<file path="config.mk">
export PLATFORM = asap7
export DESIGN_NAME = rf_host_arb
export DESIGN_NICKNAME = d
export VERILOG_FILES = /design/src/rtl/rf_host_arb.sv
export SDC_FILE = /design/constraint.sdc
export NUM_CORES = 1
export LEC_CHECK = 0
export ABC_AREA = 1
export ABC_CLOCK_PERIOD_IN_PS = 290
export BUFFER_PORTS_ARGS = -buffer_cell BUFx4_ASAP7_75t_R
export CAP_MARGIN = 25
export CORE_ASPECT_RATIO = 2
export CORE_UTILIZATION = 30
export CORNER = TC
export DETAILED_ROUTE_END_ITERATION = 7
export PLACE_DENSITY_LB_ADDON = 0.05
export RECOVER_POWER = 25
export SYNTH_ARGS = -nofsm -noshare
export SYNTH_HDL_FRONTEND = slang
export SYNTH_SLANG_ARGS = --single-unit
</file>
<file path="constraint.sdc">
# times in ps, capacitances in fF
create_clock -name clk -period 290 [get_ports clk]
set_input_delay 58 -clock clk [delete_from_list [all_inputs] [get_ports clk]]
set_output_delay 58 -clock clk [all_outputs]
set_load 5 [all_outputs]
</file>
<file path="src/rtl/rf_host_arb.sv">
// rf_host_arb: shares the register-file / memory-manager ports between the
// CPU pipeline and a host/debug port. The CPU owns the ports by default. A
// host access stalls the CPU, drains one cycle, performs a single byte read or
// write through the normal memory-manager path, then hands the ports back. A
// gap counter then holds off further host grants so the CPU can make progress.
module rf_host_arb #(
    parameter int CPU_GAP = 4,
    parameter int GAP_W   = 3
) (
    input  logic       clk,
    input  logic       rst,
    input  logic       cpu_wr_en,
    input  logic [7:0] cpu_wr_addr,
    input  logic [7:0] cpu_din,
    input  logic [7:0] cpu_rd_addr,
    output logic       cpu_stall,
    input  logic       host_req,
    input  logic       host_we,
    input  logic [7:0] host_addr,
    input  logic [7:0] host_wdata,
    output logic [7:0] host_rdata,
    output logic       host_ack,
    output logic       mm_wr_en,
    output logic [7:0] mm_wr_addr,
    output logic [7:0] mm_din,
    output logic [7:0] mm_rd_addr,
    input  logic [7:0] mm_dout
);

    typedef enum logic [2:0] {
        IDLE    = 3'd0,
        DRAIN   = 3'd1,
        ACCESS  = 3'd2,
        CAPTURE = 3'd3,
        DONE    = 3'd4
    } state_t;

    localparam logic [GAP_W-1:0] GAP_INIT = GAP_W'(CPU_GAP);

    state_t           state, state_nxt;
    logic             lat_we;
    logic [7:0]       lat_addr;
    logic [7:0]       lat_wdata;
    logic [GAP_W-1:0] gap_cnt;
    logic             grant;
    logic             wr_en_raw;

    // A host request is only accepted from IDLE once the CPU gap has elapsed.
    assign grant = (state == IDLE) && host_req && (gap_cnt == '0);

    // State, latched host request, gap counter and captured read data.
    always_ff @(posedge clk) begin
        if (rst) begin
            state      <= IDLE;
            lat_we     <= 1'b0;
            lat_addr   <= 8'h00;
            lat_wdata  <= 8'h00;
            gap_cnt    <= '0;
            host_rdata <= 8'h00;
        end else begin
            state <= state_nxt;
            // Host fields are sampled only at grant; the host may change them later.
            if (grant) begin
                lat_we    <= host_we;
                lat_addr  <= host_addr;
                lat_wdata <= host_wdata;
            end
            if (state == DONE)
                gap_cnt <= GAP_INIT;
            else if (state == IDLE && gap_cnt != '0)
                gap_cnt <= gap_cnt - 1'b1;
            // mm_dout now reflects the latched address presented in ACCESS.
            if (state == CAPTURE)
                host_rdata <= mm_dout;
        end
    end

    // Next-state and port steering; the CPU path is the default everywhere.
    always_comb begin
        state_nxt  = state;
        cpu_stall  = 1'b1;
        host_ack   = 1'b0;
        wr_en_raw  = 1'b0;
        mm_wr_addr = cpu_wr_addr;
        mm_din     = cpu_din;
        mm_rd_addr = cpu_rd_addr;
        case (state)
            IDLE: begin
                cpu_stall = 1'b0;
                wr_en_raw = cpu_wr_en;  // CPU write in the grant cycle still lands
                if (grant)
                    state_nxt = DRAIN;
            end
            DRAIN: begin
                // Quiet cycle so the memory manager's write bypass settles.
                state_nxt = ACCESS;
            end
            ACCESS: begin
                mm_rd_addr = lat_addr;
                if (lat_we) begin
                    wr_en_raw  = 1'b1;
                    mm_wr_addr = lat_addr;
                    mm_din     = lat_wdata;
                    state_nxt  = DONE;
                end else begin
                    state_nxt  = CAPTURE;
                end
            end
            CAPTURE: begin
                mm_rd_addr = lat_addr;
                state_nxt  = DONE;
            end
            DONE: begin
                host_ack  = 1'b1;
                state_nxt = IDLE;
            end
            default: begin
                state_nxt = IDLE;
            end
        endcase
    end

    // A reset cycle never writes, even if it coincides with a host ACCESS.
    assign mm_wr_en = wr_en_raw & ~rst;

endmodule

</file>
==> flow_results.org, run 1 <==
** STA
- Clock period minus worst slack :: roughly 320 ps
- Final number of hold-violating endpoints :: 0
- Setup violations remaining at the end of the flow were counted as 26.
- Across all setup checks in the final design, the least slack found is -32.3 ps.
- Setup repair after global routing missed its margin :: yes
- Max-slew violations :: 0
- Of the available clock period, the critical path in the final layout requires 1.11.
- Slew @ Worst Pin :: 103 ps
- Clock Skew :: around 2.6 ps
- For this run, the top clock speed supported by timing is 3100 MHz.
- Measured against its own limit, the worst slew margin works out to 0.679.

** Placed design
- Number of input and output port buffers inserted :: between 80 and 90
- The placed instances occupy a cell area of between 40 and 50 µm².
- Routability congestion estimate :: slightly above 0.5
- After legalization and detailed placement, the total HPWL measured 578 µm.
- DP Cell Count :: around 420

** Clock network
- The clock reaches the later pin of the worst-skew pair after roughly 55 ps.
- Counting along the longest clock path gives a buffer depth of 2.
- Clock sink total :: 31
- TritonCTS built the clock tree.
- TritonCTS created 5 clock buffers.
- In this run the number of H-tree levels came out at 2.
- In this run the clock root is driven by a BUFx4_ASAP7_75t_R.
- Clock transition at the registers of the reported paths :: approximately 20 ps

** Finish
- # fillers :: 520
- The area growth from synthesis to layout is 50.8%.
- Most common cell after layout, fill and taps aside :: BUFx4_ASAP7_75t_R
- Non-Filler Cell Area, Final :: between 40 and 50 µm²
- Share of layout cells above drive strength 1 :: 0.409
- The library cells used most frequently in the layout, excluding fill and tap cells, are 75 x BUFx4_ASAP7_75t_R, 36 x AOI21x1_ASAP7_75t_R, 33 x INVx1_ASAP7_75t_R.
- For this run, the share of the core covered by cells in the final layout is 0.460.
- The multi-input combinational cells in the finished layout cover a total of between 15 and 20 µm².
- Across the whole layout, storage elements account for roughly 9 µm².
- Non-filler cells, final :: 439
- Diode insertion count for antenna repair :: 0
- After the last flow step, the layout net total stands at ~400.

** Drt
- Remaining number of nets flagged by the antenna check after routing :: 0
- After detailed routing, the number of remaining DRC violations is 0.
- Iteration count of the initial detailed-routing pass :: 3
- Summed over all layers, the routed wires come to just under 800 µm.
- After detailed routing, the average wire length per cell comes to ~1.8 µm.
- After detailed routing, the number of vias per cell comes to 5.32.
- For this block, the initial DRC count from the detailed router was 11.
- Detailed routing inserted a total of 2337 vias.

** Run status
- Violations in the final reports :: negative setup slack
- Result of the run :: finished, violations left

** Setup path
- Type of element capturing the critical path :: primary output
- The worst setup path is launched from a flip-flop.
- The critical path goes through INVx2 > NOR2x2 > NAND2x2 > NOR2x2 > BUFx6f > NOR2x1 > AOI21x1 > BUFx6f.
- In this run the worst path has a maximum fanout of 7.
- Crit Path Category :: flip-flop to primary output
- Arrival time at the worst endpoint :: ~260 ps
- On the worst path, the slowest cell contributes a delay of 58 ps.
- At the worst endpoint, the required time is between 200 and 250 ps.
- For this design, the slowest cell found on the critical path is DFFHQNx1_ASAP7_75t_R.

** Synth
- Synthesized Nets :: roughly 290
- Share of synthesized area occupied by flip-flops and latches :: 0.311
- Yosys Warn Count :: 1
- Post-synthesis sequential element count :: 31
- Synthesis produced 234 cells.
- Synth cell types :: 22
- Mean area per synthesized cell :: 0.124 µm²
- After synthesis the cells add up to between 20 and 30 µm².

** Floorplanning
- Number of rows created at floorplan :: a little over 50
- I/O Pins :: 88
- Core footprint :: between 90 and 100 µm²
- Die X :: 8.96 µm
- Die Outline Area :: between 100 and 150 µm²
- Initial Utilization :: 0.305
- Die height :: 15.9 µm

** Power
- Share of total power in combinational logic :: 0.606
- Sequential power share :: 0.278
- Proportion of total power due to net switching :: 0.467
- Internal power :: ~0.00042 W
- For this design the ratio of total power to cell area is 18000 nW/µm².
- Max VDD drop :: 0.00426 V
- For this design the static power due to leakage is ~40 nW.
- Switch Pwr :: 0.000368 W
- The share of total power dissipated in the clock network is 0.116.

** Global route
- Maximum number of pins on one net before global-route repair :: 22
- For this run, the total global-route usage over all layers was measured as 0.0680.
- The total overflow left after global routing is 0.
- Via count of the first global-routing pass :: between 2k and 2.5k
- The first global-routing pass estimated roughly 1200 µm of wire.

** Worst hold path
- In this run the worst hold path is classified as input port to flip-flop.

** Run
- Max-cap violations in this run came to 0.
-- worst paths after layout --
| check | start | end | slack (ps) | depth (start not counted) |
|---|---|---|---|---|
| max | state[2] | mm_wr_addr[1] | -32 | 8 |
| min | host_wdata[1] | lat_wdata[1] | 35 | 3 |
| max reg2reg | gap_cnt[0] | lat_addr[2] | 53 | 5 |
| min reg2reg | gap_cnt[2] | gap_cnt[2] | 66 | 2 |
-- what timing repair did --
item | 4_1_cts | 5_1_grt
setup buffers | 3 | 3
endpoints found under the setup margin | 25 | 26
resized for setup | 41 | 6
hold buffers | 0 | 0
pin swaps | 2 | 2
cloned | 3 | 1
-- kinds of logic (layout without fill, tap and decap cells) --
group / Yosys count / count (layout) / share of synthesized area
AOI/OAI and AO/OA: 76 / 76 / 0.285
xor gates and xnor gates: 1 / 1 / 0.00552
buffers and inverters: 50 / 153 / 0.104
DFF: 31 / 31 / 0.311
and+or+nand+nor: 76 / 76 / 0.294
-- power groups by stage --
stage | clock network [W] | registers, W | logic [W]
after global routing | 0.0000979 | 0.000221 | 0.000501
after CTS | 0.0000941 | 0.000220 | 0.000474
after global placement | 0 | 0.000226 | 0.000455
final | 0.0000918 | 0.000219 | 0.000477
after detailed placement | 0 | 0.000226 | 0.000454
after floorplan | 0 | 0.000222 | 0.000353
-- metrics by stage --
stage | hold WS [ps] | TNS [ps] | power (W) | setup WS [ps]
floorplan | 64.3 | 0 | 0.000575 | 11.4
global placement | 66.1 | 0 | 0.000681 | 16.3
detailed placement | 66.8 | 0 | 0.000680 | 14.7
CTS | 33.5 | -802 | 0.000788 | -35.1
global route | 32.9 | -1026 | 0.000820 | -45.7
finish | 35.3 | -718 | 0.000788 | -32.3
-- cells in the mapped netlist --
cell type             count  share of area
DFFHQNx1_ASAP7_75t_R     31           0.31
XNOR2x2_ASAP7_75t_R       1         0.0055
NOR3x2_ASAP7_75t_R        1          0.010
OA211x2_ASAP7_75t_R       1         0.0040
BUFx6f_ASAP7_75t_R        4          0.020
OR3x1_ASAP7_75t_R         8          0.024
NOR2x2_ASAP7_75t_R        2          0.010
NAND2x2_ASAP7_75t_R       3          0.015
AOI21x1_ASAP7_75t_R      36           0.14
AND3x1_ASAP7_75t_R       11          0.033
AO21x1_ASAP7_75t_R       19          0.057
INVx2_ASAP7_75t_R         1         0.0020
OAI21x1_ASAP7_75t_R      18          0.072
NOR2x1_ASAP7_75t_R       28          0.084
INVx1_ASAP7_75t_R        33          0.050
OA21x2_ASAP7_75t_R        2         0.0070
BUFx3_ASAP7_75t_R         4          0.012
NAND2x1_ASAP7_75t_R       3         0.0090
AND2x2_ASAP7_75t_R        1         0.0030
NAND3x1_ASAP7_75t_R      19           0.10
BUFx2_ASAP7_75t_R         7          0.018
INVx3_ASAP7_75t_R         1         0.0025
-- sequential cells by signal (all words and copies together), names as in the netlist --
signal      cells
lat_wdata       8
lat_we          1
state           3
host_rdata      8
gap_cnt         3
lat_addr        8
-- per-layer routing --
layer | GRT usage | vias to the layer above | wire length (µm)
M1 | - | 970 | -
M5 | 0.0270 | 0 | 43
M6 | 0 | 0 | 0
M4 | 0.0305 | 42 | 74
M2 | 0.119 | 1211 | 244
M7 | 0 | - | 0
M3 | 0.153 | 114 | 411
-- cell type report --
cell class | count | share of cell area
Tap cell | 102 | 0.0680
Timing Repair Buffer | 110 | 0.274
Clock buffer | 8 | 0.0187
Sequential cell | 31 | 0.207
Multi-Input combinational cell | 153 | 0.397
Inverter | 35 | 0.0360
-- worst max-delay path: cells and delay by family (launching register included) --
family                 cells  cell delay [ps]
AOI/OAI and AO/OA          1               12
and+or+nand+nor            4               69
DFF                        1               58
buffers and inverters      3               68
Power figures use the tool's default switching activity.
==> inputs of run 2 (changes only) <==
PLACE_DENSITY = 0.62   (was not set)
PLACE_DENSITY_LB_ADDON = not set   (was 0.05)
==> flow_results.org, run 2 (synthesis gave the netlist of run 1 again) <==
** STA
- The number of hold violations in the final report was 0 (unchanged).
- Setup repair after global routing could not meet its margin everywhere.
- The time the worst path needs with I/O delays and setup was 327 ps (+4.30 ps).
- Worst max-slew margin expressed relative to the limit :: 0.577 (-0.102)
- Period utilization :: 1.13 (+0.0148)
- The final number of setup-violating endpoints was 26 (unchanged).
- The maximum clock frequency is 3060 MHz (-1.3%).
- Final worst slack :: -36.6 ps (-4.30 ps)
- The total negative slack for setup checks came to -699 ps (+18.9 ps).
- The worst clock skew is 2.94 ps (+0.309 ps).
- Slew @ Worst Pin :: 135 ps (+32.6 ps)
- The number of slew-limit violations in the final report was 0 (unchanged).

** Setup path
- Slowest stage cell on the critical path :: DFFHQNx1_ASAP7_75t_R
- The stage delay of the slowest cell on the critical path was 56 ps (-3 ps).
- Most repeated library cell on the critical path :: NOR2x2_ASAP7_75t_R
- Type of origin of the critical path :: flip-flop
- The data arrival time of the worst path was 269 ps (+4 ps).
- Type of element capturing the critical path :: primary output
- The cell count of the worst reg-to-reg path came to 5 (unchanged).
- The setup path with the least slack is of type flip-flop to primary output.
- Critical-path cell list :: BUFx3 > NOR2x2 > NAND2x2 > NOR2x2 > BUFx12f > NOR2x1 > AOI21x1 > BUFx6f
- Crit path max fanout :: 8 (+1)
- The required time of the critical path was 232 ps (about the same).

** Finish
- The library cell used most frequently in the layout, excluding fill and tap cells, is BUFx4_ASAP7_75t_R.
- The net count of the finished layout was 390 (+0.26%).
- The antenna cell count came to 0 (unchanged).
- The fill cell instance count of the final layout is 500 (-3.8%).
- Area growth from synthesis to layout :: 54.5%
- Commonest non-fill, non-tap cells in the layout :: 67 x BUFx4_ASAP7_75t_R, 36 x AOI21x1_ASAP7_75t_R, 32 x INVx1_ASAP7_75t_R
- Largest registers ranked by flip-flop count :: host_rdata x8, lat_addr x8, lat_wdata x8
- Non-filler cells, final :: 440 (+0.23%)
- The final cell area excluding filler cells was 44.9 µm² (+2.5%).
- The sequential cell area was 9.04 µm² (unchanged).
- Share of the core filled with cells :: 0.471 (+0.0115)
- The ratio of cells with drive above 1 in the final layout was 0.435 (+0.0254).
- Total area of multi-input combinational cells :: 17.8 µm² (+2.3%)

** Drt
- The iteration count of the initial detailed-routing pass came to 2 (-1).
- Remaining number of nets flagged by the antenna check after routing :: 0 (unchanged)
- Routed wire per std cell :: 1.63 µm (-7.3%)
- Total wirelength of the detailed-routed design :: 718 µm (-7.1%)
- The initial DRC count was 47 (+36).
- Count of vias placed by the detailed router :: 2318 (-0.81%)
- Vias per inst :: 5.27 (-1.0%)
- The post-detailed-route DRC marker count was 0 (unchanged).

** Global route
- Via count of the first global-routing pass :: 2462 (+2.5%)
- The final global-route overflow total was 0 (unchanged).
- The total routing usage reported by global routing came to 0.0649 (-0.00317).
- Global-route wire length before repair :: 1130 µm (-3.2%)
- Maximum number of pins on one net before global-route repair :: 22 (unchanged)

** Clock network
- Clock latency at the later pin of the worst-skew pair :: 55 ps (about the same)
- The total clock buffers created by CTS was 5 (unchanged).
- Clock transition at the registers of the reported paths :: 20 ps (about the same)
- Cell at the root of the clock tree :: BUFx4_ASAP7_75t_R
- TritonCTS clock tree :: done
- Worst-case clock buffer depth :: 2 (unchanged)
- The CTS sink count was 31 (unchanged).
- H-tree depth reported by CTS :: 2 (unchanged)

** Floorplanning
- Die X :: 8.96 µm (unchanged)
- Die Outline Area :: 142 µm² (unchanged)
- The number of top-level design ports was 88 (unchanged).
- Number of rows created at floorplan :: 51 (unchanged)
- The die extent in y was 15.9 µm (unchanged).
- The starting density of the core was 0.305 (unchanged).
- Core footprint :: 95.2 µm² (unchanged)

** Worst hold path
- Cell depth of the worst min-delay path :: 3 (unchanged)
- Worst hold path type :: input port to flip-flop

** Placed design
- DP Cell Count :: 420 (-0.24%)
- Cell area after placement :: 40.7 µm² (-0.50%)
- The final RePlAce weighted congestion was 0.538 (+4.2%).
- Number of input and output port buffers inserted :: 87 (unchanged)
- The post-detailed-placement half-perimeter wirelength was 542 µm (-6.1%).

** Run status
- The checks that failed: negative setup slack.
- Result of the run :: finished, violations left

** Power
- Leakage power :: 42.2 nW (+5.3%)
- Max VDD drop :: 0.00424 V (-0.49%)
- Pwr per Cell Area :: 17900 nW/µm² (-0.56%)
- Pwr Total :: 0.000803 W (+1.9%)

** Run
- The max-cap check violation count is 0 (unchanged).
==> run 2: cell count changes in the layout (fill, tap and decap cells not counted) <==
cell / delta
INVx1_ASAP7_75t_R: -1
BUFx6f_ASAP7_75t_R: +5
NOR2x1_ASAP7_75t_R: -7
BUFx4_ASAP7_75t_R: -8
INVx2_ASAP7_75t_R: +1
BUFx12f_ASAP7_75t_R: +2
NOR2x2_ASAP7_75t_R: +7
BUFx4f_ASAP7_75t_R: +2
==> run 2: path summary, 6_finish.rpt <==
path / from / endpoint / slack (ps)
worst min-delay path: host_addr[5] / lat_addr[5] / 36
worst min register to register: gap_cnt[2] / gap_cnt[2] / 68
worst max register to register: state[0] / lat_wdata[2] / 42
worst max-delay path: state[1] / mm_din[2] / -37
==> run 2: through the flow <==
stage / hold WS (ps) / worst slack (ps)
after floorplan: 64.3 / 11.4
after global placement: 65.9 / 14.5
after detailed placement: 67.5 / 12.0
after CTS: 34.7 / -37.0
after global routing: 33.5 / -48.2
final: 36.0 / -36.6
==> run 2: final cells by class <==
type,instances,area share
Multi-Input combinational cell,153,0.396
Timing Repair Buffer,111,0.282
Sequential cell,31,0.201
Tap cell,102,0.0663
Inverter,35,0.0354
Clock buffer,8,0.0182
==> run 2: what timing repair did <==
action,4_1_cts,5_1_grt
endpoints found under the hold margin,0,0
resized for setup,63,11
gates cloned,4,0
setup buffers,6,2
setup endpoints to repair,27,27
pin swaps,3,4
hold buffers,0,0
==> run 2: worst max-delay path: cells and delay by family, from the launching register on <==
kind / cells / cell delay, ps
AND/OR/NAND/NOR: 4 / 65
buffers and inverters: 3 / 75
flip-flops: 1 / 56
AO/OA/AOI/OAI: 1 / 15
==> run 2: per-layer routing <==
metal | wire, µm | global-route usage
M4 | 58 | 0.0219
M6 | 0 | 0
M5 | 73 | 0.0428
M3 | 371 | 0.143
M7 | 0 | 0
M2 | 214 | 0.108
==> run 2: where the power goes <==
part / switching (W) / internal (W)
registers: 0.0000315 / 0.000187
clock network: 0.0000436 / 0.0000470
logic: 0.000297 / 0.000197
total: 0.000372 / 0.000431
==> inputs of run 3 (changes only) <==
CORE_ASPECT_RATIO = 1.75   (was 2)
==> flow_results.org, run 3 (synthesis gave the netlist of run 1 again) <==
** Run status
- The run finished, with violations left.
- The final reports fail on negative setup slack.

** Drt
- Uppermost routed layer :: M5
- The length of routed wiring on M2 came to 220 µm (+2.8%).
- Detail Route M4 WL :: 56 µm (-3.4%)
- The detailed-route vias per instance came to 5.35 (+1.5%).
- Residual DRC :: 0 (unchanged)
- Count of vias placed by the detailed router :: 2332 (+0.60%)
- Iteration count of the initial detailed-routing pass :: 3 (+1)
- Iteration-0 DRC Markers :: 22 (-53%)
- Remaining number of nets flagged by the antenna check after routing :: 0 (unchanged)
- Total wirelength of the detailed-routed design :: 714 µm (-0.56%)
- Total length of routed M3 wires :: 366 µm (-1.3%)
- The routed length per instance was 1.64 µm (+0.36%).

** Finish
- # fillers :: 491 (-1.8%)
- Largest registers ranked by flip-flop count :: host_rdata x8, lat_addr x8, lat_wdata x8
- Share of layout cells above drive strength 1 :: 0.450 (+0.0154)
- The final core utilization is 0.484 (+0.0123).
- In the layout the commonest cells are 66 x BUFx4_ASAP7_75t_R, 36 x AOI21x1_ASAP7_75t_R, 33 x BUFx6f_ASAP7_75t_R.
- The antenna cell count came to 0 (unchanged).
- The area growth from synthesis to layout is 56.4%.
- The number of cells in the finished layout apart from fillers came to 436 (-0.91%).
- Leaving out fill and tap cells, the most frequent cell in the layout is BUFx4_ASAP7_75t_R.
- The net count of the finished layout came to 395 (+1.3%).

** Global route
- The largest net degree at the start of global routing is 22 (unchanged).
- The final global-route overflow total was 0 (unchanged).
- The first-pass GRT wire length came to 1130 µm (-0.44%).
- The total routing usage reported by global routing came to 0.0636 (-0.00130).
- The number of global-route vias before repair is 2458 (-0.16%).

** STA
- Max-slew violations :: 0 (unchanged)
- Count of endpoints failing setup in the final report :: 26 (unchanged)
- The post-layout worst setup margin is -37.0 ps (-0.494 ps).
- Period utilization :: 1.13 (+0.00171)
- The time the worst path needs with I/O delays and setup is 327 ps (+0.495 ps).
- The worst clock skew is 2.93 ps (-0.0128 ps).
- Worst max-slew margin expressed relative to the limit :: 0.580 (+0.00204)
- Slew @ Worst Pin :: 135 ps (-0.654 ps)
- The maximum clock frequency was 3060 MHz (-0.15%).
- Final number of hold-violating endpoints :: 0 (unchanged)
- Setup repair after global routing could not meet its margin everywhere.

** Clock network
- The clock latency on the worst-skew pair is 54 ps (about the same).
- H-tree depth reported by CTS :: 2 (unchanged)
- Worst-case clock buffer depth :: 2 (unchanged)
- The number of buffers inserted for hold repair after clock tree synthesis was 0 (unchanged).
- CTS placed an instance of BUFx4_ASAP7_75t_R at the clock tree root.
- TritonCTS built the clock tree.
- The CTS sink count was 31 (unchanged).
- The total clock buffers created by CTS was 5 (unchanged).
- Clock transition at the registers of the reported paths :: 20 ps (about the same)

** Setup path
- The data arrival time of the worst path was 269 ps (about the same).
- Required arrival time at the worst endpoint :: 232 ps (about the same)
- Crit Path Category :: flip-flop to primary output
- Type of element capturing the critical path :: primary output
- The worst setup path is launched from a flip-flop.
- Crit path max fanout :: 6 (-2)

** Placed design
- The final RePlAce weighted congestion came to 0.532 (-1.1%).
- The placed instance count came to 412 (-1.9%).
- Number of input and output port buffers inserted :: 87 (unchanged)
- Half-perimeter wire length of the detailed placement result :: 533 µm (-1.8%)

** Floorplanning
- The die extent in y came to 15.0 µm (-5.7%).
- The area of the core is 93.9 µm² (-1.4%).
- The placement row count was 47 (-7.8%).
- The starting density of the core is 0.309 (+0.00421).
- The horizontal die dimension is 9.44 µm (+5.4%).
- Die Outline Area :: 142 µm² (-0.59%)
- I/O Pins :: 88 (unchanged)

** Power
- The worst ir drop on vdd is 0.00419 V (-1.1%).
- The ratio of total power to cell area came to 18200 nW/µm² (+1.6%).
- The leakage component of the power is 43.5 nW (+3.1%).

** Run
- The max-cap check violation count came to 0 (unchanged).

** Worst hold path
- The worst hold path belongs to the class input port to flip-flop.
==> run 3: cell count changes in the layout (fill, tap and decap cells not counted), sizes merged <==
| cell | previous run | this run |
|---|---|---|
| BUF | 119 | 123 |
==> run 3: critical path, cell delays in order, from the launching register on <==
cell                  delay (ps)
DFFHQNx1_ASAP7_75t_R          57
BUFx3_ASAP7_75t_R             23
NOR2x2_ASAP7_75t_R            12
NAND2x2_ASAP7_75t_R           16
NOR2x2_ASAP7_75t_R            26
BUFx6f_ASAP7_75t_R            31
OA21x2_ASAP7_75t_R            27
BUFx6f_ASAP7_75t_R            20
==> run 3: final timing paths <==
path,startpoint,end,slack (ps),depth (start not counted)
worst max-delay path,state[1],mm_wr_en,-37,7
worst min-delay path,host_wdata[7],lat_wdata[7],36,3
worst max register to register,state[1],gap_cnt[1],38,7
worst min register to register,lat_wdata[4],lat_wdata[4],69,3
==> run 3: area by class of cell <==
type	instances	area, µm²	area share
Multi-Input combinational cell	153	18.0	0.397
Tap cell	94	2.74	0.0604
Timing Repair Buffer	116	13.2	0.290
Inverter	35	1.60	0.0353
Clock buffer	7	0.831	0.0183
Sequential cell	31	9.04	0.199
==> run 3: repair_timing <==
item / in CTS / in global routing
setup buffers: 9 / 3
cloned: 5 / 0
pin swaps: 3 / 3
setup endpoints to repair: 27 / 27
gates resized for setup: 74 / 14
==> run 3: per-layer routing <==
metal,up-vias,global-route usage
M7,-,0
M6,0,0
M5,0,0.0439
M4,55,0.0227
M3,118,0.136
M2,1178,0.107
M1,981,-
==> run 3: power by group <==
part,total [W],switching [W],internal [W]
clock,0.0000958,0.0000439,0.0000518
combinational,0.000512,0.000299,0.000213
sequential,0.000218,0.0000312,0.000187
total,0.000826,0.000374,0.000452
==> run 3: through the flow <==
step / worst slack [ps] / TNS [ps] / area, µm² / hold slack [ps] / total power, W
floorplan: 11.4 / 0 / 29.0 / 64.3 / 0.000575
global placement: 14.3 / 0 / 40.4 / 66.1 / 0.000663
detailed placement: 11.7 / 0 / 40.4 / 67.0 / 0.000665
CTS: -37.2 / -712 / 44.4 / 34.6 / 0.000812
global route: -47.0 / -960 / 45.4 / 33.3 / 0.000857
finish: -37.0 / -725 / 45.4 / 35.9 / 0.000826
